`src/rtl/uart_arb_pkg.sv`:
```
// Shared constants for the packet-atomic UART transmit arbiter.
// Defines FSM state encodings, the tag base byte and the requester limit.
package uart_arb_pkg;

    localparam logic [1:0] ST_IDLE = 2'd0;
    localparam logic [1:0] ST_HDR  = 2'd1;
    localparam logic [1:0] ST_SEND = 2'd2;

    localparam logic [7:0] TAG_BASE = 8'hF0;
    localparam int         MAX_REQ  = 16;

endpackage

```
`src/rtl/uart_tx_arbiter_if.sv`:
```
// Requester byte streams plus the uart_tx byte handshake.
// The master modport is the arbiter's view; slave is the requester/uart_tx side.
interface uart_tx_arbiter_if #(
    parameter int NUM_REQ = 4
);
    logic [NUM_REQ-1:0]   req_valid;
    logic [NUM_REQ*8-1:0] req_data;
    logic [NUM_REQ-1:0]   req_last;
    logic [NUM_REQ-1:0]   req_ready;
    logic [7:0]           tx_data;
    logic                 tx_req;
    logic                 tx_cts;
    logic                 tx_idle;

    modport master (
        input  req_valid, req_data, req_last, tx_cts, tx_idle,
        output req_ready, tx_data, tx_req
    );

    modport slave (
        output req_valid, req_data, req_last, tx_cts, tx_idle,
        input  req_ready, tx_data, tx_req
    );
endinterface

```
`src/rtl/uart_rr_pick.sv`:
```
// Round-robin picker: first set bit of valid at or after ptr, wrapping.
// Purely combinational, zero latency; no backpressure.
module uart_rr_pick #(
    parameter int NUM_REQ = 4,
    localparam int ID_BITS = $clog2(NUM_REQ)
) (
    input  logic [NUM_REQ-1:0] valid,
    input  logic [ID_BITS-1:0] ptr,
    output logic               found,
    output logic [ID_BITS-1:0] idx
);
    // Scan from the farthest offset down so the nearest hit wins.
    always_comb begin
        found = 1'b0;
        idx   = '0;
        for (int k = NUM_REQ - 1; k >= 0; k--) begin
            if (valid[(int'(ptr) + k) % NUM_REQ]) begin
                found = 1'b1;
                idx   = ID_BITS'((int'(ptr) + k) % NUM_REQ);
            end
        end
    end
endmodule

```
`src/rtl/uart_tx_arbiter.sv`:
```
// Packet-atomic round-robin share of one uart_tx; optional tag byte via UART_TX_ARBITER_TAG_EN.
// Latency: first tx_req one cycle after a request is seen idle; data/req pass through combinationally.
// Backpressure: tx_cts gates req_ready of the granted requester only; others wait.
module uart_tx_arbiter
    import uart_arb_pkg::*;
#(
    parameter int NUM_REQ = 4,
    localparam int ID_BITS = $clog2(NUM_REQ)
) (
    input  logic                   clk,
    input  logic                   rst_n,
    uart_tx_arbiter_if.master      bus,
    output logic [ID_BITS-1:0]     grant_id,
    output logic                   busy
);
    logic [1:0]         state_q, state_d;
    logic [ID_BITS-1:0] grant_q, grant_d;
    logic [ID_BITS-1:0] rr_ptr_q, rr_ptr_d;
    logic               pick_found;
    logic [ID_BITS-1:0] pick_idx;
    logic [7:0]         gnt_data;
    logic               gnt_valid;
    logic               gnt_last;

    uart_rr_pick #(.NUM_REQ(NUM_REQ)) u_pick (
        .valid (bus.req_valid),
        .ptr   (rr_ptr_q),
        .found (pick_found),
        .idx   (pick_idx)
    );

    assign gnt_data  = bus.req_data[{grant_q, 3'b000} +: 8];
    assign gnt_valid = bus.req_valid[grant_q];
    assign gnt_last  = bus.req_last[grant_q];

    always_comb begin
        state_d       = state_q;
        grant_d       = grant_q;
        rr_ptr_d      = rr_ptr_q;
        bus.tx_req    = 1'b0;
        bus.tx_data   = 8'h00;
        bus.req_ready = '0;
        case (state_q)
            ST_IDLE: begin
                if (pick_found) begin
                    grant_d = pick_idx;
`ifdef UART_TX_ARBITER_TAG_EN
                    state_d = ST_HDR;
`else
                    state_d = ST_SEND;
`endif
                end
            end
`ifdef UART_TX_ARBITER_TAG_EN
            ST_HDR: begin
                bus.tx_req  = 1'b1;
                bus.tx_data = TAG_BASE | 8'(grant_q);
                if (bus.tx_cts) state_d = ST_SEND;
            end
`endif
            ST_SEND: begin
                bus.tx_req             = gnt_valid;
                bus.tx_data            = gnt_data;
                bus.req_ready[grant_q] = bus.tx_cts;
                // Grant is held across valid gaps; only the last byte releases it.
                if (gnt_valid && bus.tx_cts && gnt_last) begin
                    state_d  = ST_IDLE;
                    rr_ptr_d = (grant_q == ID_BITS'(NUM_REQ - 1)) ? '0
                                                                  : grant_q + ID_BITS'(1);
                end
            end
            default: state_d = ST_IDLE;
        endcase
    end

    always_ff @(posedge clk or negedge rst_n) begin
        if (!rst_n) begin
            state_q  <= ST_IDLE;
            grant_q  <= '0;
            rr_ptr_q <= '0;
        end else begin
            state_q  <= state_d;
            grant_q  <= grant_d;
            rr_ptr_q <= rr_ptr_d;
        end
    end

    assign grant_id = grant_q;
    assign busy     = (state_q != ST_IDLE) || !bus.tx_idle;

endmodule

```
`src/flat_wrapper.sv`:
```
// flat-port wrapper written by rule: the top's interface ports become plain ports
module uart_tx_arbiter_flat import uart_arb_pkg::*;
#(
    parameter int NUM_REQ = 4,
    localparam int ID_BITS = $clog2(NUM_REQ)
)
  (clk, rst_n, grant_id, busy, bus_req_valid, bus_req_data, bus_req_last, bus_tx_cts, bus_tx_idle, bus_req_ready, bus_tx_data, bus_tx_req);
  uart_tx_arbiter_if #(.NUM_REQ(NUM_REQ)) bus_i ();
  input  logic clk;
  input  logic rst_n;
  output logic [ID_BITS-1:0] grant_id;
  output logic busy;
  input wire logic [$bits(bus_i.req_valid)-1:0] bus_req_valid;
  input wire logic [$bits(bus_i.req_data)-1:0] bus_req_data;
  input wire logic [$bits(bus_i.req_last)-1:0] bus_req_last;
  input wire logic [$bits(bus_i.tx_cts)-1:0] bus_tx_cts;
  input wire logic [$bits(bus_i.tx_idle)-1:0] bus_tx_idle;
  output wire logic [$bits(bus_i.req_ready)-1:0] bus_req_ready;
  output wire logic [$bits(bus_i.tx_data)-1:0] bus_tx_data;
  output wire logic [$bits(bus_i.tx_req)-1:0] bus_tx_req;
  assign bus_i.req_valid = bus_req_valid;
  assign bus_i.req_data = bus_req_data;
  assign bus_i.req_last = bus_req_last;
  assign bus_i.tx_cts = bus_tx_cts;
  assign bus_i.tx_idle = bus_tx_idle;
  assign bus_req_ready = bus_i.req_ready;
  assign bus_tx_data = bus_i.tx_data;
  assign bus_tx_req = bus_i.tx_req;
  uart_tx_arbiter #(.NUM_REQ(NUM_REQ)) u_core (.clk(clk), .rst_n(rst_n), .bus(bus_i), .grant_id(grant_id), .busy(busy));
endmodule
```
`config.mk`:
```
export PLATFORM = asap7
export DESIGN_NAME = uart_tx_arbiter_flat
export DESIGN_NICKNAME = d
export VERILOG_FILES = /design/src/rtl/uart_arb_pkg.sv /design/src/rtl/uart_tx_arbiter_if.sv /design/src/rtl/uart_rr_pick.sv /design/src/rtl/uart_tx_arbiter.sv /design/src/flat_wrapper.sv
export SDC_FILE = /design/constraint.sdc
export NUM_CORES = 1
export LEC_CHECK = 0
export BUFFER_PORTS_ARGS = -buffer_cell BUFx2_ASAP7_75t_R
export CAP_MARGIN = 20
export CORE_MARGIN = 1
export CORE_UTILIZATION = 45
export CORNER = WC
export CTS_CLUSTER_SIZE = 20
export DETAILED_ROUTE_END_ITERATION = 10
export MAX_ROUTING_LAYER = M5
export PLACE_DENSITY = 0.82
export SYNTH_ARGS = -nofsm -noshare
export SYNTH_HDL_FRONTEND = slang
export SYNTH_SLANG_ARGS = --single-unit
```
`constraint.sdc`:
```
# times in ps, capacitances in fF
create_clock -name clk -period 870 [get_ports clk]
set_input_delay 130.5 -clock clk [delete_from_list [all_inputs] [get_ports clk]]
set_output_delay 130.5 -clock clk [all_outputs]
set_load 2 [all_outputs]
```
==> run_results.csv, run 1 <==
group,metric,value,unit
place,port_buffers,59,
synthesis,syn_area,12.6,um^2
drt,m4_length,43,um
drt,drtIter0Drc,21,
run,maxCapViolCount,0,
finish,multiInputGateArea,8.86,um^2
clocking,cts_sinks,5,
sta,hold-worst-slack,71.8,ps
setup_path,worstReg2RegStart,"u_core.grant_id[0]$_DFFE_PN0P_",
sta,final-hold-violation-count,0,
sta,slew_violations,0,
setup_path,rr_endpoint,"u_core.rr_ptr_q[0]$_DFFE_PN0P_",
clocking,clk_latency,51,ps
synthesis,avgSynthCellArea,0.0997,um^2
clocking,clock_path_buffers,2,
finish,ff_latch_area,1.90,um^2
grt,track_usage,10.1,%
drt,wl_m2,114,um
drt,drtAntennaViolNets,0,
grt,grt-ovfl-total,0,
sta,finalSetupTns,0,ps
clocking,cts_made_buffers,3,
sta,fmax,1.42,GHz
finish,drive_gt1_share,60.1,%
setup_path,end_kind,"output pin",
clocking,postCtsSetupBuffers,0,
setup_path,cp-start-kind,"flop",
clocking,cts_hold_buf,0,
finish,fill_cells,162,
grt,grt_max_degree,26,
synthesis,ys_ff_latch,5,
clocking,cts_tree,"done",
synthesis,synth.distinct_cells,21,
setup_path,path_class,"flop to output pin",
grt,grt_pass1_wl,534,um
sta,max_slew_margin,21.6,%
sta,final-setup-viol-count,0,
outcome,outcome,"finished, final reports clean",
finish,layout.nets,223,
drt,routed_wl,336,um
sta,grt_setup_unrepaired,"false",
place,gp_congestion,0.516,
sta,skew,2.27,ps
clocking,cts_resized,0,
finish,area_growth,37.5,%
setup_path,cp.arrival,573,ps
drt,vias,1315,
die,io_pins,60,
die,dieHeight,7.28,um
finish,diodes,0,
setup_path,cp.required,740,ps
sta,finalCritPeriodShare,80.8,%
die,die_w,7.28,um
worst_hold_path,hold_path_class,"input port to asynchronous set/reset pin",
sta,setup_slack,167,ps
power,power.density,5370,nW/um^2
setup_path,critPathMaxFanout,25,
drt,vias_per_cell,6.09,
clocking,cts_root_buffer,"BUFx2",
die,num_rows,19,
drt,wl_per_cell,1.56,um
setup_path,r2r_slack,316,ps
power,p_total,92.7,uW
power,seq_power_share,18.2,%
power,p_int,53.8,uW
die,die-area,53.1,um^2
clocking,cts.clk_slew.worst_paths,18,ps
power,swShare,41.8,%
clocking,htreeDepth,1,
grt,first_global_vias,1297,
place,post-dp-hpwl,273,um
place,pre_cts_ws,227,ps
power,p_clk_share,6.1,%
power,comb_power_share,75.7,%
drt,drc,0,
synthesis,ys_warn_count,1,
sta,min_period,703,ps
power,peakVddDrop,0.00229,V
setup_path,r2r_cells,5,
synthesis,ys_seq_area_share,15.1,%
drt,dr.pass1.iters,2,
synthesis,syn_inst,126,
die,start_util,46.8,%
sta,tightestPinTransition,251,ps
die,core,26.9,um^2
drt,wl_m3,154,um
power,p_switching,38.8,uW
power,p_leak,183,nW
==> registers in the layout, summed over array words and instances (netlist names) <==
register / cells
u_core.rr_ptr_q: 2
u_core.grant_id: 2
u_core.state_q: 1
==> critical path, cell delays in order (launching register included) <==
cell and delay, ps:
DFFASRHQNx1 190, INVx1 139, AO21x1 62, OR2x2 35, OA211x2 53, BUFx2 36
==> metal layers <==
| metal | GRT usage, % | share of wire [%] | vias to the layer above |
|---|---|---|---|
| M6 | - | 0 | 0 |
| M4 | 2.03 | 13 | 29 |
| M2 | 16.0 | 34 | 657 |
| M1 | - | - | 523 |
| M3 | 15.5 | 46 | 106 |
| M5 | 4.24 | 6.8 | 0 |
| M7 | - | 0 | - |
==> synthesized netlist by cell type <==
cell type / instances / area, um^2
AND2x2: 18 / 1.57
AND3x1: 3 / 0.262
AND4x1: 2 / 0.204
AO21x1: 21 / 1.84
AO221x1: 2 / 0.292
AO32x1: 1 / 0.117
AOI211x1: 1 / 0.175
BUFx2: 15 / 1.09
BUFx6f: 1 / 0.146
DFFASRHQNx1: 5 / 1.90
INVx1: 12 / 0.525
NAND2x1: 10 / 0.875
NOR2x1: 3 / 0.262
OA211x2: 13 / 1.52
OA21x2: 3 / 0.306
OAI21x1: 1 / 0.117
OR2x2: 8 / 0.700
OR3x1: 4 / 0.350
OR5x1: 1 / 0.117
TIEHIx1: 1 / 0.0437
XOR2x2: 1 / 0.160
==> how the worst max path moves through the flow <==
stage                     cells after the start  slack [ps]        endpoint                      startpoint
after floorplan                               6         392  bus_tx_data[0]  u_core.grant_id[1]$_DFFE_PN0P_
after global routing                          5         143  bus_tx_data[1]  u_core.grant_id[1]$_DFFE_PN0P_
after detailed placement                      5         227  bus_tx_data[0]  u_core.grant_id[1]$_DFFE_PN0P_
final                                         5         167  bus_tx_data[0]  u_core.grant_id[1]$_DFFE_PN0P_
after global placement                        5         240  bus_tx_data[2]  u_core.grant_id[1]$_DFFE_PN0P_
after CTS                                     5         169  bus_tx_data[0]  u_core.grant_id[1]$_DFFE_PN0P_
==> cells in the final DEF (no fill, tap or decap), types with 2 or more instances in the layout <==
cell	Yosys	layout
OR3x1	4	4
INVx1	12	12
OA211x2	13	13
AND2x2	18	18
AND3x1	3	3
BUFx2	15	64
TIEHIx1	1	5
DFFASRHQNx1	5	5
AO221x1	2	2
NOR2x1	3	3
OR2x2	8	8
AO21x1	21	21
AND4x1	2	2
OA21x2	3	3
NAND2x1	10	10
==> through the flow <==
| step | cell area [um^2] | instances | util (%) |
|---|---|---|---|
| global placement | 17.0 | 212 | 63.2 |
| finish | 17.3 | 216 | 64.3 |
| floorplan | 12.7 | 130 | - |
| global route | 17.3 | 216 | 64.3 |
| detailed placement | 17.0 | 212 | 63.2 |
| CTS | 17.3 | 216 | 64.3 |
==> final cells by class <==
class / count / area share [%]
Multi-Input combinational cell: 92 / 51.3
Sequential cell: 5 / 11.0
Timing Repair Buffer: 60 / 25.3
Inverter: 12 / 3.04
Clock buffer: 4 / 1.69
Tap cell: 38 / 6.41
Tie cell: 5 / 1.27
==> kinds of logic (layout without fill, tap and decap cells) <==
group	Yosys count	count (layout)	synth area share (%)
compound gates	42	42	34.7
xor+xnor	1	1	1.28
buf+inv	28	76	14.0
flops	5	5	15.1
other cells	1	5	0.348
simple gates	49	49	34.6
==> power by group through the flow <==
stage | Clock (mW) | Combinational, mW | Sequential (mW)
floorplan | 0 | 0.0666 | 0.0112
global placement | 0 | 0.0693 | 0.0167
global route | 0.00585 | 0.0733 | 0.0174
detailed placement | 0 | 0.0702 | 0.0169
finish | 0.00565 | 0.0702 | 0.0168
CTS | 0.00567 | 0.0703 | 0.0168
(Power assumes the default switching activity.)
==> run 2, diff against run 1 <==
ABC_AREA = 1   (was not set)
PLACE_DENSITY = 0.8   (was 0.82)
clock period = 680 ps   (was 870 ps; I/O delays follow)
==> run 2 against run 1 <==
Clock-buffer cell count is the same. Critical path depth up 1. Wire length down 3.6%. Critical endpoint is now bus_tx_req. Flip-flop and latch count unchanged. Largest power group unchanged. Clock skew grew 0.23 ps. Register-to-register slack got worse by 61 ps.
==> run_results.csv, run 2 <==
group,metric,value,unit
outcome,outcome,"finished, final reports clean",
drt,dr.pass1.iters,2,
die,start_util,45.9,%
die,io_pins,60,
place,gp_congestion,0.537,
setup_path,cp.required,578,ps
synthesis,yosys.area.top_type,"AO22x1",
synthesis,avgSynthCellArea,0.123,um^2
drt,routed_wl,324,um
synthesis,synthTopCellsByArea,"AO22x1 (17%), DFFASRHQNx1 (14%), AND2x2 (8.4%), OAI21x1 (7.8%), NAND2x2 (7.5%)",
setup_path,path_class,"flop to output pin",
clocking,cts.clk_slew.worst_paths,19,ps
synthesis,ys_warn_count,1,
die,die_w,7.48,um
grt,grt_pass1_wl,549,um
grt,first_global_vias,1249,
die,core,29.5,um^2
sta,tightestPinTransition,219,ps
finish,layout.cells.non_filler,211,
clocking,cts_root_buffer,"BUFx2",
die,die-area,56.0,um^2
finish,layout_common_cells,"BUFx2 (63), AO22x1 (18), AND2x2 (13)",
setup_path,critPathMaxFanout,12,
sta,slew_violations,0,
place,post-dp-hpwl,285,um
synthesis,synth-async-reset-ratio,100,%
synthesis,ys_dominant_reg_cell,"DFFASRHQNx1",
sta,fmax,1.98,GHz
drt,drc,0,
place,port_buffers,59,
setup_path,cp.arrival,403,ps
clocking,cts_hold_buf,0,
synthesis,synth.top_cell.area_share,17.5,%
sta,max_slew_margin,31.7,%
power,p_leak,194,nW
clocking,cts_resized,0,
place,postPlaceCellArea,18.5,um^2
sta,final-setup-viol-count,0,
clocking,clock_path_buffers,2,
clocking,cts_made_buffers,3,
clocking,htreeDepth,1,
place,dp_cells,207,
synthesis,synth.distinct_cells,25,
finish,ff_latch_area,1.90,um^2
sta,finalCritPeriodShare,74.2,%
grt,track_usage,9.39,%
place,pre_cts_ws,232,ps
power,p_total,142,uW
clocking,cts_tree,"done",
finish,area_growth,38.6,%
run,maxCapViolCount,0,
drt,drtAntennaViolNets,0,
drt,vias,1220,
power,peakVddDrop,0.00373,V
clocking,clk_latency,51,ps
grt,grt_max_degree,13,
setup_path,r2r_slack,254,ps
synthesis,syn_area,13.5,um^2
finish,multiInputGateArea,10.4,um^2
synthesis,ys_seq_area_share,14.0,%
worst_hold_path,hold_path_class,"input port to asynchronous set/reset pin",
synthesis,ys_ff_latch,5,
drt,drtIter0Drc,12,
clocking,cts_sinks,5,
finish,layout.nets,216,
setup_path,cp-start-kind,"flop",
drt,vias_per_cell,5.78,
power,power.density,7590,nW/um^2
sta,min_period,505,ps
die,num_rows,20,
synthesis,synth_most_common_cell,"AO22x1",
setup_path,end_kind,"output pin",
finish,final_common_cell,"BUFx2",
synthesis,syn_inst,110,
sta,setup_slack,175,ps
synthesis,synth_common_cells,"AO22x1 (18), AND2x2 (13), OAI21x1 (9)",
finish,diodes,0,
clocking,postCtsSetupBuffers,0,
sta,grt_setup_unrepaired,"false",
sta,skew,2.49,ps
finish,fill_cells,158,
die,dieHeight,7.48,um
sta,finalSetupTns,0,ps
finish,drive_gt1_share,59.6,%
drt,wl_per_cell,1.54,um
sta,final-hold-violation-count,0,
finish,final_area,18.7,um^2
grt,grt-ovfl-total,0,
## run 2: final timing paths
| kind | startpoint | to | depth (start not counted) |
|---|---|---|---|
| worst max-delay path | u_core.grant_id[0]$_DFFE_PN0P_ | bus_tx_req | 6 |
| worst min-delay path | rst_n | u_core.grant_id[0]$_DFFE_PN0P_ | 1 |
| worst max register to register | u_core.rr_ptr_q[0]$_DFFE_PN0P_ | u_core.grant_id[1]$_DFFE_PN0P_ | 6 |
| worst min register to register | u_core.grant_id[1]$_DFFE_PN0P_ | u_core.grant_id[1]$_DFFE_PN0P_ | 1 |
| max in group asynchronous | rst_n | u_core.grant_id[1]$_DFFE_PN0P_ | 1 |
| min in group clk | u_core.grant_id[1]$_DFFE_PN0P_ | u_core.grant_id[1]$_DFFE_PN0P_ | 1 |
## run 2: power breakdown
group / internal [mW] / leakage [nW] / total [mW] / switching (mW)
Sequential: 0.0116 / 12.6 / 0.0197 / 0.00808
Combinational: 0.0557 / 178 / 0.115 / 0.0594
Clock: 0.00458 / 3.77 / 0.00728 / 0.00270
Total: 0.0719 / 194 / 0.142 / 0.0701
## run 2: cell families after synthesis
group                  synth area share (%)
buffers and inverters                  9.16
other                                 0.323
flip-flops                             14.0
AO/OA/AOI/OAI                          40.5
AND/OR/NAND/NOR                        33.5
XOR/XNOR                               2.48
## run 2: critical path: stages (launching register included)
cell	delay, ps
DFFASRHQNx1	115
INVx2	32
NOR2x1	63
AOI22x1	40
NAND2x2	33
AND2x2	35
BUFx2	31
## run 2: through the flow
step                utilization (%)  hold slack (ps)
finish                         63.7             43.8
global route                   63.7             43.9
CTS                            63.7             43.7
detailed placement             62.7             99.3
global placement               62.7             99.0
floorplan                         -             73.8
## run 2: area by class of cell
cell class / instances / area share [%]
multi-input cells: 90 / 55.2
repair buffers: 59 / 22.9
flip-flops and latches: 5 / 10.1
well taps: 40 / 6.22
inverters: 8 / 2.80
clock buffers: 4 / 1.56
tie cells: 5 / 1.17
## run 2: routing by layer
metal	wire (um)	global-route usage [%]	share of wire, %	up-vias
M1	-	-	-	498
M2	110	14.4	34	604
M3	158	15.6	49	83
M4	28	2.32	8.6	35
M5	26	2.59	8.0	0
M6	0	-	0	0
M7	0	-	0	-
==> run 3, diff against run 2 <==
CORE_UTILIZATION = 41   (was 45)
PLACE_DENSITY = 0.77   (was 0.8)
clock period = 430 ps   (was 680 ps; I/O delays follow)
==> run 3 against run 2 <==
First-iteration DRC count is the same. Worst hold slack lost 38 ps. Die area rose by 7.1%. Combinational power is 110% higher. Setup slack worse by 170 ps. Via count grew 10%. Global-route usage up 0.41 points. Largest cell class unchanged.
==> run_results.csv, run 3 (synthesis gave the netlist of run 2 again) <==
group,metric,value,unit
outcome,outcome,"finished, final reports clean",
sta,final-hold-violation-count,0,
die,num_rows,20,
clocking,cts_sinks,5,
drt,drtIter0Drc,12,
drt,dr.pass1.iters,2,
setup_path,crit_chain,"INVx2, NOR2x2, AO22x1, OA21x2, BUFx6f",
sta,slew_violations,0,
clocking,cts.clk_slew.worst_paths,18,ps
drt,vias_per_cell,5.92,
finish,drive_gt1_share,65.2,%
sta,tightestPinTransition,106,ps
place,dp_cells,209,
worst_hold_path,hold_path_class,"input port to asynchronous set/reset pin",
power,peakVddDrop,0.00762,V
setup_path,cp.required,366,ps
setup_path,path_class,"flop to output pin",
sta,fmax,2.35,GHz
finish,final_area,21.0,um^2
die,die_w,7.74,um
grt,grt_max_degree,13,
setup_path,rr_endpoint,"u_core.state_q[1]$_DFFE_PN0P_",
finish,layout.cells.non_filler,227,
setup_path,worstReg2RegStart,"u_core.grant_id[0]$_DFFE_PN0P_",
setup_path,critPathMaxFanout,6,
place,port_buffers,59,
die,dieHeight,7.74,um
power,p_total,278,uW
die,io_pins,60,
setup_path,end_kind,"output pin",
die,die-area,60.0,um^2
power,p_leak,237,nW
finish,fin_util,68.6,%
place,gp_congestion,0.518,
setup_path,cp.buffers_inverters,2,
setup_path,cp_slowest_cell,"DFFASRHQNx1",
finish,final_common_cell,"BUFx2",
drt,vias,1343,
drt,routed_wl,402,um
power,power.density,13300,nW/um^2
setup_path,r2r_cells,8,
sta,max_slew_margin,66.8,%
setup_path,cp-start-kind,"flop",
grt,track_usage,9.80,%
die,start_util,44.2,%
grt,first_global_vias,1340,
clocking,clock_path_buffers,2,
grt,grt-ovfl-total,0,
finish,fill_cells,164,
sta,grt_setup_unrepaired,"true",
drt,wl_per_cell,1.77,um
setup_path,critPathMaxStageDelay,114,ps
finish,layout_common_cells,"BUFx2 (63), AO22x1 (17), AND2x2 (12)",
sta,skew,2.66,ps
sta,finalSetupTns,0,ps
grt,grt_pass1_wl,572,um
place,postPlaceCellArea,18.6,um^2
clocking,cts_made_buffers,3,
sta,min_period,425,ps
sta,setup_slack,4.69,ps
drt,drtAntennaViolNets,0,
finish,diodes,0,
run,maxCapViolCount,0,
drt,drc,0,
clocking,cts_hold_buf,0,
setup_path,r2r_slack,22,ps
place,post-dp-hpwl,317,um
clocking,htreeDepth,1,
clocking,cts_root_buffer,"BUFx2",
clocking,clk_latency,52,ps
sta,final-setup-viol-count,0,
sta,hold-worst-slack,5.85,ps
finish,layout.nets,232,
setup_path,cp.arrival,361,ps
die,core,30.6,um^2
setup_path,cpLargestDelayFamily,"flip-flops",
clocking,cts_tree,"done",
place,pre_cts_ws,19.8,ps
sta,finalCritPeriodShare,98.9,%
finish,area_growth,55.2,%
run 3: cell types whose count changed in the layout (fill, tap and decap cells not counted), sizes merged:
| cell | previous run | this run |
|---|---|---|
| NOR2 | 10 | 13 |
| BUF | 63 | 76 |
run 3: worst max-delay path by stage:
stage          depth (start not counted)                      startpoint  slack (ps)                            end
6_report                               5  u_core.grant_id[0]$_DFFE_PN0P_           5                 bus_tx_data[7]
3_5_place_dp                           6  u_core.grant_id[0]$_DFFE_PN0P_          20  u_core.state_q[1]$_DFFE_PN0P_
4_1_cts                                6  u_core.grant_id[0]$_DFFE_PN0P_          -3                     bus_tx_req
3_3_place_gp                           6  u_core.grant_id[0]$_DFFE_PN0P_          36                     bus_tx_req
2_1_floorplan                          5  u_core.grant_id[0]$_DFFE_PN0P_          57                 bus_tx_data[0]
5_1_grt                                5  u_core.grant_id[0]$_DFFE_PN0P_          -3                 bus_tx_data[7]
run 3: layout make-up:
cell class,instances,area (um^2),share of cell area (%)
multi-input cells,93,11.0,52.6
repair buffers,72,5.85,27.8
flip-flops and latches,5,1.90,9.03
tie cells,5,0.219,1.04
clock buffers,4,0.292,1.39
well taps,40,1.17,5.56
inverters,8,0.539,2.57
run 3: what timing repair did:
action,4_1_cts,5_1_grt
setup buffers,4,7
hold endpoints to repair,0,0
cloned,1,2
resized for setup,3,21
setup endpoints to repair,9,9
pin swaps,2,11
run 3: worst register-to-register path, stage delays in order (launching register included):
cell and delay, ps:
DFFASRHQNx1 114, INVx2 43, NOR2x2 38, AOI22x1 36
NAND2x2 19, BUFx2 35, NAND2x2 21, OR2x2 42
AND2x4 31
run 3: metal layers:
layer / global-route usage [%] / wire (um) / vias up
M7: - / 0 / -
M6: - / 0 / 0
M5: 4.29 / 52 / 0
M4: 2.17 / 26 / 46
M3: 15.7 / 183 / 81
M2: 14.5 / 141 / 683
M1: - / - / 533
run 3: power breakdown:
group          total [mW]  internal, mW  switching (mW)
logic               0.243         0.122           0.121
registers          0.0240        0.0183         0.00566
clock network      0.0115       0.00724         0.00425
